--- src/rtl/display_arb_pkg.sv ---
// Shared types and constants for the display character arbiter.
// Latency: n/a (types, constants and a pure function only).
// Backpressure: n/a.
package display_arb_pkg;

  // Terminal handshake sequencer states.
  typedef enum logic [1:0] {
    IDLE    = 2'd0,
    SEND    = 2'd1,
    RELEASE = 2'd2
  } state_t;

  // Lowercase ASCII range and the offset that maps it to uppercase.
  localparam logic [6:0] LC_LO    = 7'h61;
  localparam logic [6:0] LC_HI    = 7'h7A;
  localparam logic [6:0] CASE_OFS = 7'h20;

  // Requester identifiers, also used as the round-robin "served last" bit.
  localparam logic SRC_CPU = 1'b0;
  localparam logic SRC_KBD = 1'b1;

  // Fold a-z to A-Z; every other code passes through.
  function automatic logic [6:0] fold_case(input logic [6:0] code);
    logic [6:0] res;
    res = code;
    if (code >= LC_LO && code <= LC_HI) res = code - CASE_OFS;
    return res;
  endfunction

endpackage

--- src/rtl/kbd_fifo.sv ---
// Synchronous FIFO with full/empty flags and same-cycle push/pop.
// Latency: a pushed word appears on o_dout the cycle after its push edge.
// Backpressure: a push while full is ignored unless a pop occurs in the same cycle.
module kbd_fifo #(
  parameter int WIDTH = 7,
  parameter int DEPTH = 4
) (
  input  logic             clk,
  input  logic             rst,
  input  logic             i_push,
  input  logic [WIDTH-1:0] i_din,
  input  logic             i_pop,
  output logic [WIDTH-1:0] o_dout,
  output logic             o_full,
  output logic             o_empty
);

  localparam int AW = (DEPTH > 1) ? $clog2(DEPTH) : 1;
  localparam int CW = AW + 1;

  logic [WIDTH-1:0] r_mem [DEPTH];
  logic [AW-1:0]    r_wr_ptr;
  logic [AW-1:0]    r_rd_ptr;
  logic [CW-1:0]    r_count;
  logic             w_do_push;
  logic             w_do_pop;

  assign o_full    = (r_count == CW'(DEPTH));
  assign o_empty   = (r_count == '0);
  assign o_dout    = r_mem[r_rd_ptr];
  // A pop frees a slot before the push needs it, so full+pop+push is legal.
  assign w_do_pop  = i_pop && !o_empty;
  assign w_do_push = i_push && (!o_full || w_do_pop);

  // Storage array; occupancy gates what is visible, so no reset is needed.
  always_ff @(posedge clk) begin
    if (w_do_push) r_mem[r_wr_ptr] <= i_din;
  end

  // Read/write pointers and occupancy count.
  always_ff @(posedge clk or posedge rst) begin
    if (rst) begin
      r_wr_ptr <= '0;
      r_rd_ptr <= '0;
      r_count  <= '0;
    end else begin
      if (w_do_push) r_wr_ptr <= r_wr_ptr + AW'(1);
      if (w_do_pop)  r_rd_ptr <= r_rd_ptr + AW'(1);
      case ({w_do_push, w_do_pop})
        2'b10:   r_count <= r_count + CW'(1);
        2'b01:   r_count <= r_count - CW'(1);
        default: r_count <= r_count;
      endcase
    end
  end

endmodule

--- src/rtl/display_char_arbiter.sv ---
// Shares the terminal character handshake between the PIA display port and keyboard local echo.
// Latency: keyboard strobe to vt_da 3 edges; cpu_da rise to vt_da 5 edges (terminal ready).
// Backpressure: CPU held off via cpu_rda; keyboard buffered in a FIFO, overflow drops and pulses.
module display_char_arbiter
  import display_arb_pkg::*;
#(
  parameter int KBD_DEPTH   = 4,
  parameter int ACK_TIMEOUT = 4096
) (
  input  logic       clk,
  input  logic       rst,
  input  logic [6:0] cpu_rd,
  input  logic       cpu_da,
  output logic       cpu_rda,
  input  logic       kbd_new,
  input  logic [6:0] kbd_code,
  input  logic       local_echo,
  output logic [6:0] vt_rd,
  output logic       vt_da,
  input  logic       vt_rdy,
  output logic       kbd_overflow,
  output logic       vt_timeout
);

  localparam int CNT_W = $clog2(ACK_TIMEOUT + 1);

  // Synchronizers and edge detect for the asynchronous PIA pins.
  logic       r_da_s1, r_da_s2, r_da_s3;
  logic [6:0] r_rd_s1, r_rd_s2;
  logic       w_da_rise;

  // CPU holding register.
  logic [6:0] r_cpu_char;
  logic       r_cpu_pend;
  logic       r_cpu_rda;

  // Keyboard FIFO interface.
  logic       w_kbd_push;
  logic       w_kbd_pop;
  logic       w_kbd_drop;
  logic [6:0] w_kbd_folded;
  logic [6:0] w_fifo_dout;
  logic       w_fifo_full;
  logic       w_fifo_empty;
  logic       r_kbd_overflow;

  // Sequencer.
  state_t             r_state, w_next;
  logic               r_src;
  logic               r_rr_last;
  logic [CNT_W-1:0]   r_cnt;
  logic [6:0]         r_vt_rd;
  logic               r_vt_da;
  logic               r_vt_timeout;
  logic               w_grant;
  logic               w_grant_src;
  logic               w_done;
  logic               w_tmo;

  assign w_da_rise    = r_da_s2 && !r_da_s3;
  assign w_kbd_folded = fold_case(kbd_code);
  assign w_kbd_push   = kbd_new && local_echo;
  assign w_kbd_pop    = w_done && (r_src == SRC_KBD);
  assign w_kbd_drop   = w_kbd_push && w_fifo_full && !w_kbd_pop;

  assign cpu_rda      = r_cpu_rda;
  assign vt_rd        = r_vt_rd;
  assign vt_da        = r_vt_da;
  assign kbd_overflow = r_kbd_overflow;
  assign vt_timeout   = r_vt_timeout;

  // Two-flop synchronizers plus one delayed copy of DA for rise detection.
  always_ff @(posedge clk or posedge rst) begin
    if (rst) begin
      r_da_s1 <= 1'b0;
      r_da_s2 <= 1'b0;
      r_da_s3 <= 1'b0;
      r_rd_s1 <= '0;
      r_rd_s2 <= '0;
    end else begin
      r_da_s1 <= cpu_da;
      r_da_s2 <= r_da_s1;
      r_da_s3 <= r_da_s2;
      r_rd_s1 <= cpu_rd;
      r_rd_s2 <= r_rd_s1;
    end
  end

  // Capture a CPU character on a DA rise; re-open only after delivery and DA low.
  always_ff @(posedge clk or posedge rst) begin
    if (rst) begin
      r_cpu_char <= '0;
      r_cpu_pend <= 1'b0;
      r_cpu_rda  <= 1'b1;
    end else if (w_da_rise && r_cpu_rda) begin
      r_cpu_char <= r_rd_s2;
      r_cpu_pend <= 1'b1;
      r_cpu_rda  <= 1'b0;
    end else begin
      if (w_done && (r_src == SRC_CPU)) r_cpu_pend <= 1'b0;
      if (!r_cpu_rda && !r_cpu_pend && !r_da_s2) r_cpu_rda <= 1'b1;
    end
  end

  kbd_fifo #(
    .WIDTH (7),
    .DEPTH (KBD_DEPTH)
  ) u_kbd_fifo (
    .clk     (clk),
    .rst     (rst),
    .i_push  (w_kbd_push),
    .i_din   (w_kbd_folded),
    .i_pop   (w_kbd_pop),
    .o_dout  (w_fifo_dout),
    .o_full  (w_fifo_full),
    .o_empty (w_fifo_empty)
  );

  // Overflow pulse follows the cycle in which a keyboard character is dropped.
  always_ff @(posedge clk or posedge rst) begin
    if (rst) r_kbd_overflow <= 1'b0;
    else     r_kbd_overflow <= w_kbd_drop;
  end

  // Next-state, grant selection and completion decode.
  always_comb begin
    w_next      = r_state;
    w_grant     = 1'b0;
    w_grant_src = SRC_CPU;
    w_done      = 1'b0;
    w_tmo       = 1'b0;
    case (r_state)
      IDLE: begin
        // Only start a character when the terminal reports itself ready.
        if (vt_rdy && (r_cpu_pend || !w_fifo_empty)) begin
          w_grant = 1'b1;
          w_next  = SEND;
          if (r_cpu_pend && !w_fifo_empty)
            w_grant_src = (r_rr_last == SRC_CPU) ? SRC_KBD : SRC_CPU;
          else
            w_grant_src = w_fifo_empty ? SRC_CPU : SRC_KBD;
        end
      end
      SEND: begin
        // vt_rdy is only trusted as an acknowledge once vt_da has been driven high.
        if (r_vt_da && !vt_rdy) begin
          w_next = RELEASE;
        end else if (r_cnt == CNT_W'(ACK_TIMEOUT - 1)) begin
          w_tmo  = 1'b1;
          w_done = 1'b1;
          w_next = IDLE;
        end
      end
      RELEASE: begin
        if (vt_rdy) begin
          w_done = 1'b1;
          w_next = IDLE;
        end
      end
      default: w_next = IDLE;
    endcase
  end

  // State register.
  always_ff @(posedge clk or posedge rst) begin
    if (rst) r_state <= IDLE;
    else     r_state <= w_next;
  end

  // Terminal outputs, timeout counter and round-robin bookkeeping.
  always_ff @(posedge clk or posedge rst) begin
    if (rst) begin
      r_src        <= SRC_CPU;
      r_rr_last    <= SRC_CPU;
      r_cnt        <= '0;
      r_vt_rd      <= '0;
      r_vt_da      <= 1'b0;
      r_vt_timeout <= 1'b0;
    end else begin
      if (w_grant) begin
        r_src   <= w_grant_src;
        r_vt_rd <= (w_grant_src == SRC_KBD) ? w_fifo_dout : r_cpu_char;
        r_cnt   <= '0;
      end else if (r_state == SEND) begin
        r_cnt <= r_cnt + CNT_W'(1);
      end
      r_vt_da      <= (r_state == SEND) && (w_next == SEND);
      r_vt_timeout <= w_tmo;
      if (w_done) r_rr_last <= r_src;
    end
  end

endmodule

--- config.mk ---
export PLATFORM = ihp-sg13g2
export DESIGN_NAME = display_char_arbiter
export DESIGN_NICKNAME = d
export VERILOG_FILES = /design/src/rtl/display_arb_pkg.sv /design/src/rtl/kbd_fifo.sv /design/src/rtl/display_char_arbiter.sv
export SDC_FILE = /design/constraint.sdc
export NUM_CORES = 1
export LEC_CHECK = 0
export ABC_AREA = 1
export ABC_CLOCK_PERIOD_IN_PS = 1200
export BUFFER_PORTS_ARGS = -buffer_cell sg13g2_buf_1
export CORE_MARGIN = 18
export CORE_UTILIZATION = 35
export CTS_CLUSTER_SIZE = 5
export DETAILED_ROUTE_END_ITERATION = 8
export PLACE_DENSITY = 0.52
export SLEW_MARGIN = 20
export SYNTH_ARGS = -nofsm -noshare
export SYNTH_HDL_FRONTEND = slang
export SYNTH_SLANG_ARGS = --single-unit
--- constraint.sdc ---
create_clock -name clk -period 1.2 [get_ports clk]
set_input_delay 0.06 -clock clk [delete_from_list [all_inputs] [get_ports clk]]
set_output_delay 0.06 -clock clk [all_outputs]
set_load 0.01 [all_outputs]
==> results.toml, run 1 <==
[synth]
yosysTopAreaCellShare = 0.621
ys_seq_area_frac = 0.621
synth.avg_cell_area_sq_um = 17.3
syn_area_sq_mm = 0.00694
synth-seq-cells = 88
yosys_warnings = 1
yosysTopAreaCell = "dfrbpq_1"
synth_cell_type_count = 27
syn_inst = 401
synth.area.top_cells = "dfrbpq_1 (62%), nand2_1 (11%), nand3_1 (5.1%)"

[place]
placed_cell_area_sq_mm = 0.00781
dpl.hpwl_mm = 8.57
portBuffers = 30
dp_slack_ps = -82.4
gp_congestion = 0.468

[die]
initial_core_util = 0.354
fp-row-count = 37
die_area_sq_mm = 0.0313
die_h_microns = 177
io-pin-count = 31
die_x_microns = 177
nWellTaps = 0
core_sq_mm = 0.0196

[drt]
wl_per_cell_microns = 20.6
drtAntennaViolNets = 0
routed_wl_mm = 11.8
drt_iter0_drc = 148
drc = 0
firstDrtPassIters = 4
num_vias = 3017
routed_via_density = 5.27

[pwr]
power_frac_clock = 0.276
p_sw_uw = 2410
p_per_area_mw_per_mm2 = 1150
max-vdd-ir-drop_mv = 8.98
p_leak_uw = 0.705
switching_share = 0.228
p_comb_frac = 0.191
p_int_uw = 8160
seq_power_share = 0.533

[sta]
drv_slew = 0
tightestPinTransition_ps = 251
slew_headroom = 0.900
finalHoldViolCount = 0
final.min_clock_period_ps = 1250
setup_viol = 31
timing.final.crit_share = 1.04
rsz0062_at_grt = "yes"
fin_worst_skew_ps = 4.84
max_freq_mhz = 800
setup_slack_ps = -50.6
drv_fanout = 1

[final_layout]
final_cell_mix = "buf_1 (99), dfrbpq_1 (82), nand2_1 (70)"
fillers = 1169
area_growth_pct = 32.8
final_area_sq_mm = 0.00922
final_common_cell = "buf_1"
nets = 586
drive_gt1_frac = 0.178
antennaDiodeCount = 0

[min_path]
hp-start = "kbd_code[6]"
hold_path_end = "u_kbd_fifo.r_mem[0][6]$_DFFE_PP_"
min_path_cells = 3
worst_hold_path_type = "input port to flip-flop"

[worst_setup_path]
max_stage_delay_ps = 190
worstPathCellList = "nand2_2 -> nor3_2 -> nand3_1 -> nand2_2 -> buf_1 -> nand3_1 -> buf_4 -> inv_4 -> nand2_2 -> xor2_1 -> nand2_1 -> nand2_1"
regToRegEndpoint = "u_kbd_fifo.r_count[1]$_DFFE_PP0P_"
cp-end-kind = "flip-flop"
required_ps = 1380
start_kind = "flip-flop"
reg2reg_depth = 12
cpMostUsedCell = "nand2_2"
r2r_slack_ps = -50
path_class = "flip-flop to flip-flop"
critical_path_arrival_ps = 1430
worstPathMaxFanout = 4
worstReg2RegStart = "r_cnt[7]$_DFFE_PP0P_"
slowest_stage = "dfrbpq_2"
startpoint = "r_cnt[7]$_DFFE_PP0P_"

[cts]
clkTransAtPathRegs_ps = 30
clockBufferDepth = 2
numCtsBuffers = 17
insertion_delay_ps = 290
h-tree-depth = 4
cts_tree = "done"
cts.sinks = 88
cts.root.buffer_cell = "buf_8"

[grt]
grt_pass1_wl_mm = 18.7
antenna_found_initial = 0
grt_max_degree = 17
grt_overflow_total = 0
grt.total_usage = 0.0538
grt_pass1_vias = 3100

[job]
cap_violations = 0

[run_status]
failed_checks = "fanout limit, setup timing"
status = "finished with violations"
## cell usage after synthesis
cell,number
inv_2,3
nand2_2,10
nand2b_1,3
nor2_2,1
nor3_1,14
dfrbpq_1,88
a21oi_2,1
nor2_1,31
buf_1,6
and2_1,2
xor2_1,1
a21oi_1,18
inv_4,1
nand4_1,2
o21ai_1,21
nand3_1,39
buf_2,2
nand2_1,101
tiehi,1
xnor2_1,5
buf_8,1
mux2_1,7
nor3_2,1
a21o_1,1
inv_1,32
a22oi_1,7
nor2b_1,2
## what timing repair did
| action | CTS | global route |
|---|---|---|
| endpoints found under the setup margin | 30 | 55 |
| setup buffers | 11 | 15 |
| hold buffers | 11 | 0 |
| pin swaps | 13 | 13 |
| resized for setup | 9 | 54 |
| endpoints found under the hold margin | 11 | 0 |
## critical path: cells and delay by family, from the launching register on
family | cells | cell delay, ps
XOR/XNOR | 1 | 120
AND/OR/NAND/NOR | 8 | 610
buffers and inverters | 3 | 220
flip-flops | 1 | 190
## how the worst max path moves through the flow
stage,depth (start not counted),to
2_1_floorplan,14,u_kbd_fifo.r_mem[2][0]$_DFFE_PP_
3_3_place_gp,12,u_kbd_fifo.r_mem[0][3]$_DFFE_PP_
3_5_place_dp,11,u_kbd_fifo.r_count[1]$_DFFE_PP0P_
4_1_cts,13,u_kbd_fifo.r_count[1]$_DFFE_PP0P_
5_1_grt,14,u_kbd_fifo.r_mem[3][1]$_DFFE_PP_
6_report,12,u_kbd_fifo.r_count[1]$_DFFE_PP0P_
## registers in the layout, summed over array words and instances, names as in the netlist, 3 cells and up
| register | cells |
|---|---|
| r_rd_s2 | 7 |
| u_kbd_fifo.r_count | 3 |
| r_rd_s1 | 7 |
| vt_rd | 7 |
| r_cpu_char | 7 |
| r_cnt | 13 |
| u_kbd_fifo.r_mem | 28 |
## per-layer routing
layer | track usage | wire, microns | vias to the layer above
Metal2 | 0.136 | 6470 | 1297
Metal5 | 0 | 0 | -
Metal4 | 0 | 309 | 0
Metal1 | - | - | 1691
Metal3 | 0.0849 | 4980 | 29
## layout make-up
| class | count | area [sq um] | area share |
|---|---|---|---|
| clock buffer | 17 | 749 | 0.0813 |
| tie | 28 | 203 | 0.0220 |
| timing repair buffer | 128 | 1200 | 0.130 |
| sequential | 88 | 4320 | 0.469 |
| clock inverter | 8 | 43.5 | 0.00472 |
| multi-input combinational | 267 | 2480 | 0.269 |
| inverter | 36 | 221 | 0.0240 |
## cells by family (layout without fill, tap and decap cells)
| kind of cell | Yosys count | count (layout) | synth area share |
|---|---|---|---|
| simple gates | 206 | 206 | 0.239 |
| flops | 88 | 88 | 0.621 |
| compound gates | 48 | 48 | 0.0658 |
| buf+inv | 45 | 189 | 0.0421 |
| mux | 7 | 7 | 0.0183 |
| xor+xnor | 6 | 6 | 0.0125 |
| other cells | 1 | 28 | 0.00105 |
## power by group through the flow
stage	Clock (uW)	Sequential, uW	Combinational, uW
6_report	2910	5640	2020
5_1_grt	3100	5730	2290
4_1_cts	2980	5620	1860
3_5_place_dp	0	5640	1800
3_3_place_gp	0	5640	1770
2_1_floorplan	0	5540	1180
## through the flow
| stage | std cells | setup TNS (ps) | power [uW] | hold WS (ps) | util |
|---|---|---|---|---|---|
| 4_1_cts | 560 | -882 | 10500 | 10.2 | 0.454 |
| 3_3_place_gp | 513 | -536 | 7410 | 144 | 0.398 |
| 3_5_place_dp | 513 | -1080 | 7450 | 144 | 0.398 |
| 5_1_grt | 572 | -6440 | 11100 | 26.0 | 0.470 |
| 2_1_floorplan | 428 | 0 | 6720 | 92.2 | - |
| 6_report | 572 | -928 | 10600 | 26.2 | 0.470 |
(Power assumes the default switching activity.)
==> inputs of run 2 (changes only) <==
--- a/config.mk
+++ b/config.mk
@@ -13,6 +13,7 @@
 export CTS_CLUSTER_SIZE = 5
 export DETAILED_ROUTE_END_ITERATION = 8
 export PLACE_DENSITY = 0.52
+export SETUP_SLACK_MARGIN = 0.5
 export SLEW_MARGIN = 20
 export SYNTH_ARGS = -nofsm -noshare
 export SYNTH_HDL_FRONTEND = slang
==> results.toml, run 2 (synthesis results as in run 1) <==
[final_layout]
final_common_cell = "buf_1"
largest_register_ff_count = 28
fillers = 1151
regMostFlops = "u_kbd_fifo.r_mem"
fin_util = 0.485
area_growth_pct = 36.9
top_regs = "u_kbd_fifo.r_mem (28), r_cnt (13)"
nets = 606
drive_gt1_frac = 0.221
final_cells = 592
antennaDiodeCount = 0
final_cell_mix = "buf_1 (107), nand2_1 (85), dfrbpq_1 (81)"

[sta]
setup_tns_ps = -704
timing.hold.ws_ps = 7.69
setup_viol = 29
timing.final.crit_share = 1.04
slew_headroom = 0.896
fin_worst_skew_ps = 6.20
final.min_clock_period_ps = 1250
tightestPinTransition_ps = 261
drv_fanout = 1
setup_slack_ps = -45.0
drv_slew = 0
rsz0062_at_grt = "yes"
max_freq_mhz = 803
finalHoldViolCount = 0

[pwr]
max-vdd-ir-drop_mv = 17.7
p_leak_uw = 0.692
power_uw = 10900
p_per_area_mw_per_mm2 = 1150

[run_status]
failed_checks = "fanout limit, setup timing"
status = "finished with violations"

[worst_setup_path]
regToRegEndpoint = "u_kbd_fifo.r_mem[1][0]$_DFFE_PP_"
path_class = "flip-flop to flip-flop"
cp-end-kind = "flip-flop"
worstPathMaxFanout = 8
required_ps = 1370
max_stage_delay_ps = 190
worstReg2RegStart = "r_cnt[4]$_DFFE_PP0P_"
critical_path_arrival_ps = 1420
cpMostUsedCell = "nand2_2"
r2r_slack_ps = -50
start_kind = "flip-flop"
reg2reg_depth = 14
worstPathCellList = "nand2_2 -> inv_2 -> nand2_2 -> nor2_2 -> nand3_1 -> nand2_2 -> nand2_2 -> nand3_1 -> nand2_2 -> inv_4 -> buf_16 -> buf_1 -> nand3_1 -> nand2_1"
slowest_stage = "dfrbpq_1"

[cts]
cts.sinks = 88
insertion_delay_ps = 290
h-tree-depth = 4
cts_tree = "done"
clkTransAtPathRegs_ps = 30
numCtsBuffers = 17
clockBufferDepth = 2
cts.root.buffer_cell = "buf_8"

[drt]
routed_wl_mm = 12.4
routed_via_density = 5.34
num_vias = 3164
drt_iter0_drc = 99
firstDrtPassIters = 4
metal3WireLength_mm = 5.18
route.metal4.wl_microns = 156
wl_metal2_mm = 7.10
drtAntennaViolNets = 0
wl_per_cell_microns = 21.0
drc = 0

[place]
dpl.cell_count = 511
dpl.hpwl_mm = 8.60
gp_congestion = 0.461
portBuffers = 30

[grt]
antenna_found_initial = 0
grt.total_usage = 0.0570
grt_pass1_wl_mm = 20.4
grt_max_degree = 17
grt_overflow_total = 0
grt_pass1_vias = 3314

[min_path]
hold_path_end = "u_kbd_fifo.r_mem[2][6]$_DFFE_PP_"
hp-start = "kbd_code[6]"
worst_hold_path_type = "input port to flip-flop"
min_path_cells = 3

[die]
die_h_microns = 177
die_area_sq_mm = 0.0313
fp-row-count = 37
nWellTaps = 0
die_x_microns = 177
initial_core_util = 0.354
io-pin-count = 31
core_sq_mm = 0.0196

[job]
cap_violations = 0
==> run 2: cell count changes in the layout (fill, tap and decap cells not counted), moves of 12 or more <==
| cell | before | now |
|---|---|---|
| nand2_2 | 41 | 26 |
| buf_2 | 7 | 22 |
| nand2_1 | 70 | 85 |
| nor3_2 | 3 | 15 |
| nor3_1 | 12 | 0 |
==> run 2: through the flow <==
step,setup slack (ps),instance area (sq um)
floorplan,54.1,7320
global placement,-44.2,7930
detailed placement,-80.2,7930
CTS,-58.9,9320
global route,-195,9500
finish,-45.0,9500
==> run 2: critical path: cells and delay by family (launching register included) <==
| kind | cells | cell delay (ps) |
|---|---|---|
| buffers and inverters | 4 | 270 |
| DFF | 1 | 190 |
| and+or+nand+nor | 10 | 650 |
==> run 2: how the worst max path moves through the flow <==
stage | depth (start not counted) | start | end | slack [ps]
after floorplan | 14 | r_cnt[4]$_DFFE_PP0P_ | u_kbd_fifo.r_mem[2][0]$_DFFE_PP_ | 50
after global placement | 13 | r_cnt[4]$_DFFE_PP0P_ | u_kbd_fifo.r_mem[0][4]$_DFFE_PP_ | -40
after global routing | 14 | r_cnt[1]$_DFFE_PP0P_ | u_kbd_fifo.r_mem[0][6]$_DFFE_PP_ | -190
final | 14 | r_cnt[4]$_DFFE_PP0P_ | u_kbd_fifo.r_mem[1][0]$_DFFE_PP_ | -50
after CTS | 14 | r_cnt[4]$_DFFE_PP0P_ | u_kbd_fifo.r_mem[1][0]$_DFFE_PP_ | -60
after detailed placement | 13 | r_cnt[4]$_DFFE_PP0P_ | u_kbd_fifo.r_mem[2][1]$_DFFE_PP_ | -80
==> run 2: what timing repair did <==
action,4_1_cts,5_1_grt
hold buffers,10,0
gates cloned,0,0
endpoints found under the hold margin,10,0
setup endpoints to repair,70,73
setup buffers,36,10
gates resized for setup,38,26
pin swaps,18,13
==> run 2: metal layers <==
metal | vias to the layer above | GRT usage | share of wire
Metal1 | 1730 | - | -
Metal5 | - | 0 | 0.0013
Metal3 | 35 | 0.0875 | 0.42
Metal2 | 1393 | 0.146 | 0.57
Metal4 | 6 | 0.00116 | 0.013
==> run 2: cell type report <==
class | instances | area, sq um | share of cell area
Inverter | 36 | 241 | 0.0254
Sequential cell | 88 | 4320 | 0.455
Multi-Input combinational cell | 267 | 2550 | 0.269
Clock buffer | 17 | 749 | 0.0789
Clock inverter | 8 | 43.5 | 0.00458
Timing Repair Buffer | 148 | 1390 | 0.146
Tie cell | 28 | 203 | 0.0214
==> run 2: where the power goes <==
part           internal (uW)  switching [uW]
clock network           2010             922
registers               5250             364
logic                   1080            1260
total                   8340            2540
==> inputs of run 3 (changes only) <==
--- a/config.mk
+++ b/config.mk
@@ -17,4 +17,5 @@
 export SLEW_MARGIN = 20
 export SYNTH_ARGS = -nofsm -noshare
 export SYNTH_HDL_FRONTEND = slang
+export SYNTH_HIERARCHICAL = 1
 export SYNTH_SLANG_ARGS = --single-unit
==> results.toml, run 3 <==
[run_status]
status = "finished with violations"
failed_checks = "fanout limit, setup timing"

[final_layout]
top_regs = "u_kbd_fifo/r_mem (28), r_cnt (13)"
largest_register_ff_count = 28
nets = 597
fin_util = 0.514
regMostFlops = "u_kbd_fifo/r_mem"
final_cell_mix = "buf_1 (101), dfrbpq_1 (83), nand2_1 (52)"
final_cells = 590
final_area_sq_mm = 0.00976
final_common_cell = "buf_1"
drive_gt1_frac = 0.256
antennaDiodeCount = 0
area_growth_pct = 41.8

[pwr]
p_per_area_mw_per_mm2 = 1150
max-vdd-ir-drop_mv = 22.6
p_leak_uw = 0.652

[sta]
setup_viol = 35
drv_fanout = 1
setup_slack_ps = -384
finalHoldViolCount = 0
timing.final.crit_share = 1.32
rsz0062_at_grt = "yes"
slew_headroom = 0.910
max_freq_mhz = 631
drv_slew = 0
tightestPinTransition_ps = 226
fin_worst_skew_ps = 9.80
final.min_clock_period_ps = 1580

[synth]
synth.avg_cell_area_sq_um = 17.2
syn_area_sq_mm = 0.00689
yosys_most_used_dff = "dfrbpq_1"
synth_cell_type_count = 26
yosysTopAreaCellShare = 0.626
synth-seq-cells = 88
synth_commonest_cells = "dfrbpq_1 (88), nand2_1 (68), inv_1 (52), o21ai_1 (50), a21oi_1 (38)"
yosysTopAreaCell = "dfrbpq_1"
ys_seq_area_frac = 0.626
yosysMostFrequentCell = "dfrbpq_1"
synth.area.top_cells = "dfrbpq_1 (63%), nand2_1 (7.2%), o21ai_1 (6.6%)"
yosys_warnings = 4
syn_inst = 400

[die]
initial_core_util = 0.362
die_x_microns = 176
io-pin-count = 31
die_area_sq_mm = 0.0311
die_h_microns = 176
core_sq_mm = 0.0190
nWellTaps = 0
fp-row-count = 36

[place]
portBuffers = 30
dpl.cell_count = 519
dp_slack_ps = -392
gp_congestion = 0.475
dpl.hpwl_mm = 8.63
placed_cell_area_sq_mm = 0.00788

[drt]
drt_iter0_drc = 103
drtAntennaViolNets = 0
drc = 0
wl_per_cell_microns = 20.7
routed_via_density = 5.31
firstDrtPassIters = 4
routed_wl_mm = 12.2
num_vias = 3134

[cts]
cts_tree = "done"
clockBufferDepth = 2
cts.sinks = 88
insertion_delay_ps = 300
clkTransAtPathRegs_ps = 30
h-tree-depth = 4
numCtsBuffers = 17
cts.root.buffer_cell = "buf_8"

[grt]
grt_max_degree = 17
grt_pass1_vias = 3267
antenna_found_initial = 0
grt_overflow_total = 0
grt_pass1_wl_mm = 19.5
grt.total_usage = 0.0547

[worst_setup_path]
critical_path_arrival_ps = 1760
start_kind = "flip-flop"
max_stage_delay_ps = 200
path_depth = 15
cpLargestDelayFamily = "simple AND/OR/NAND/NOR gates"
cp-end-kind = "flip-flop"
worstPathMaxFanout = 3
crit_buf_inv = 3
slowest_stage = "nand4_1"
cpMostUsedCell = "nand2_2"
worstPathCellList = "nand2_2 -> nor2_2 -> nand2_2 -> nor3_2 -> nand4_1 -> a21oi_2 -> inv_8 -> nand3_1 -> nand2_2 -> buf_2 -> buf_8 -> nor3_2 -> nor2b_1 -> nor2b_1 -> nor2_1"
path_class = "flip-flop to flip-flop"
reg2reg_depth = 15
required_ps = 1370

[min_path]
min_path_cells = 3
worst_hold_path_type = "input port to flip-flop"

[job]
cap_violations = 0
[run 3: cell count changes in the layout (fill, tap and decap cells not counted), moves of 7 or more]
| cell | previous run | this run |
|---|---|---|
| nor2_1 | 19 | 7 |
| buf_4 | 1 | 8 |
| inv_1 | 27 | 51 |
| buf_8 | 7 | 16 |
| nand3_1 | 39 | 12 |
| buf_2 | 22 | 13 |
| nor2_2 | 13 | 24 |
| a21oi_2 | 4 | 21 |
| o21ai_1 | 21 | 50 |
| nand2_1 | 85 | 52 |
[run 3: worst reg2reg max path, stage delays in order (launching register included)]
cell and delay [ps]:
dfrbpq_1 180, nand2_2 70, nor2_2 60, nand2_2 70
nor3_2 120, nand4_1 200, a21oi_2 180, inv_8 40
nand3_1 40, nand2_2 90, buf_2 100, buf_8 80
nor3_2 90, nor2b_1 50, nor2b_1 60, nor2_1 40
[run 3: final cells by class]
class	count	area, sq um
sequential	88	4320
clock buffer	24	800
multi-input combinational	245	2450
fill	1066	9240
inverter	54	343
clock inverter	8	43.5
timing repair buffer	143	1600
tie	28	203
[run 3: logic make-up (layout without fill, tap and decap cells)]
kind of cell | Yosys count | after routing | share of synthesized area
AND/OR/NAND/NOR | 144 | 144 | 0.170
AO/OA/AOI/OAI | 95 | 95 | 0.127
flip-flops | 88 | 88 | 0.626
buffers and inverters | 66 | 229 | 0.0630
XOR/XNOR | 5 | 5 | 0.0105
other | 1 | 28 | 0.00105
multiplexers | 1 | 1 | 0.00264
[run 3: routing by layer]
layer,routed length [microns],up-vias,global-route usage
Metal4,221,0,0
Metal2,6420,1375,0.129
Metal3,5570,46,0.0935
Metal1,-,1713,-
Metal5,0,-,0
[run 3: timing repair]
item	4_1_cts	5_1_grt
endpoints found under the setup margin	72	72
endpoints found under the hold margin	9	0
cloned	0	0
pin swaps	14	19
hold buffers	9	0
gates resized for setup	64	45
setup buffers	21	9
[run 3: worst paths after layout]
kind,to,startpoint,slack (ps)
worst max-delay path,u_kbd_fifo/r_count[2]$_DFFE_PP0P_,r_cnt[1]$_DFFE_PP0P_,-380
worst min-delay path,u_kbd_fifo/r_mem[2][1]$_DFFE_PP_,kbd_code[1],30
worst max register to register,u_kbd_fifo/r_count[2]$_DFFE_PP0P_,r_cnt[1]$_DFFE_PP0P_,-380
worst min register to register,r_rd_s2[1]$_DFF_PP0_,r_rd_s1[1]$_DFF_PP0_,190
max in group asynchronous,r_rd_s1[3]$_DFF_PP0_,rst,790
min in group asynchronous,r_cnt[4]$_DFFE_PP0P_,rst,40
[run 3: report_power, final]
part	switching (uW)	internal (uW)
Combinational	1380	1260
Sequential	329	5280
Clock	945	2080
[run 3: metrics by stage]
step                      power [uW]  TNS, ps  hold WS (ps)
final                          11300   -12230          26.6
after floorplan                 6810   -10090          92.2
after detailed placement        7550   -12130           145
after global routing           11800   -17830          24.4
after global placement          7510   -10980           143
after CTS                      11100   -10450          11.4
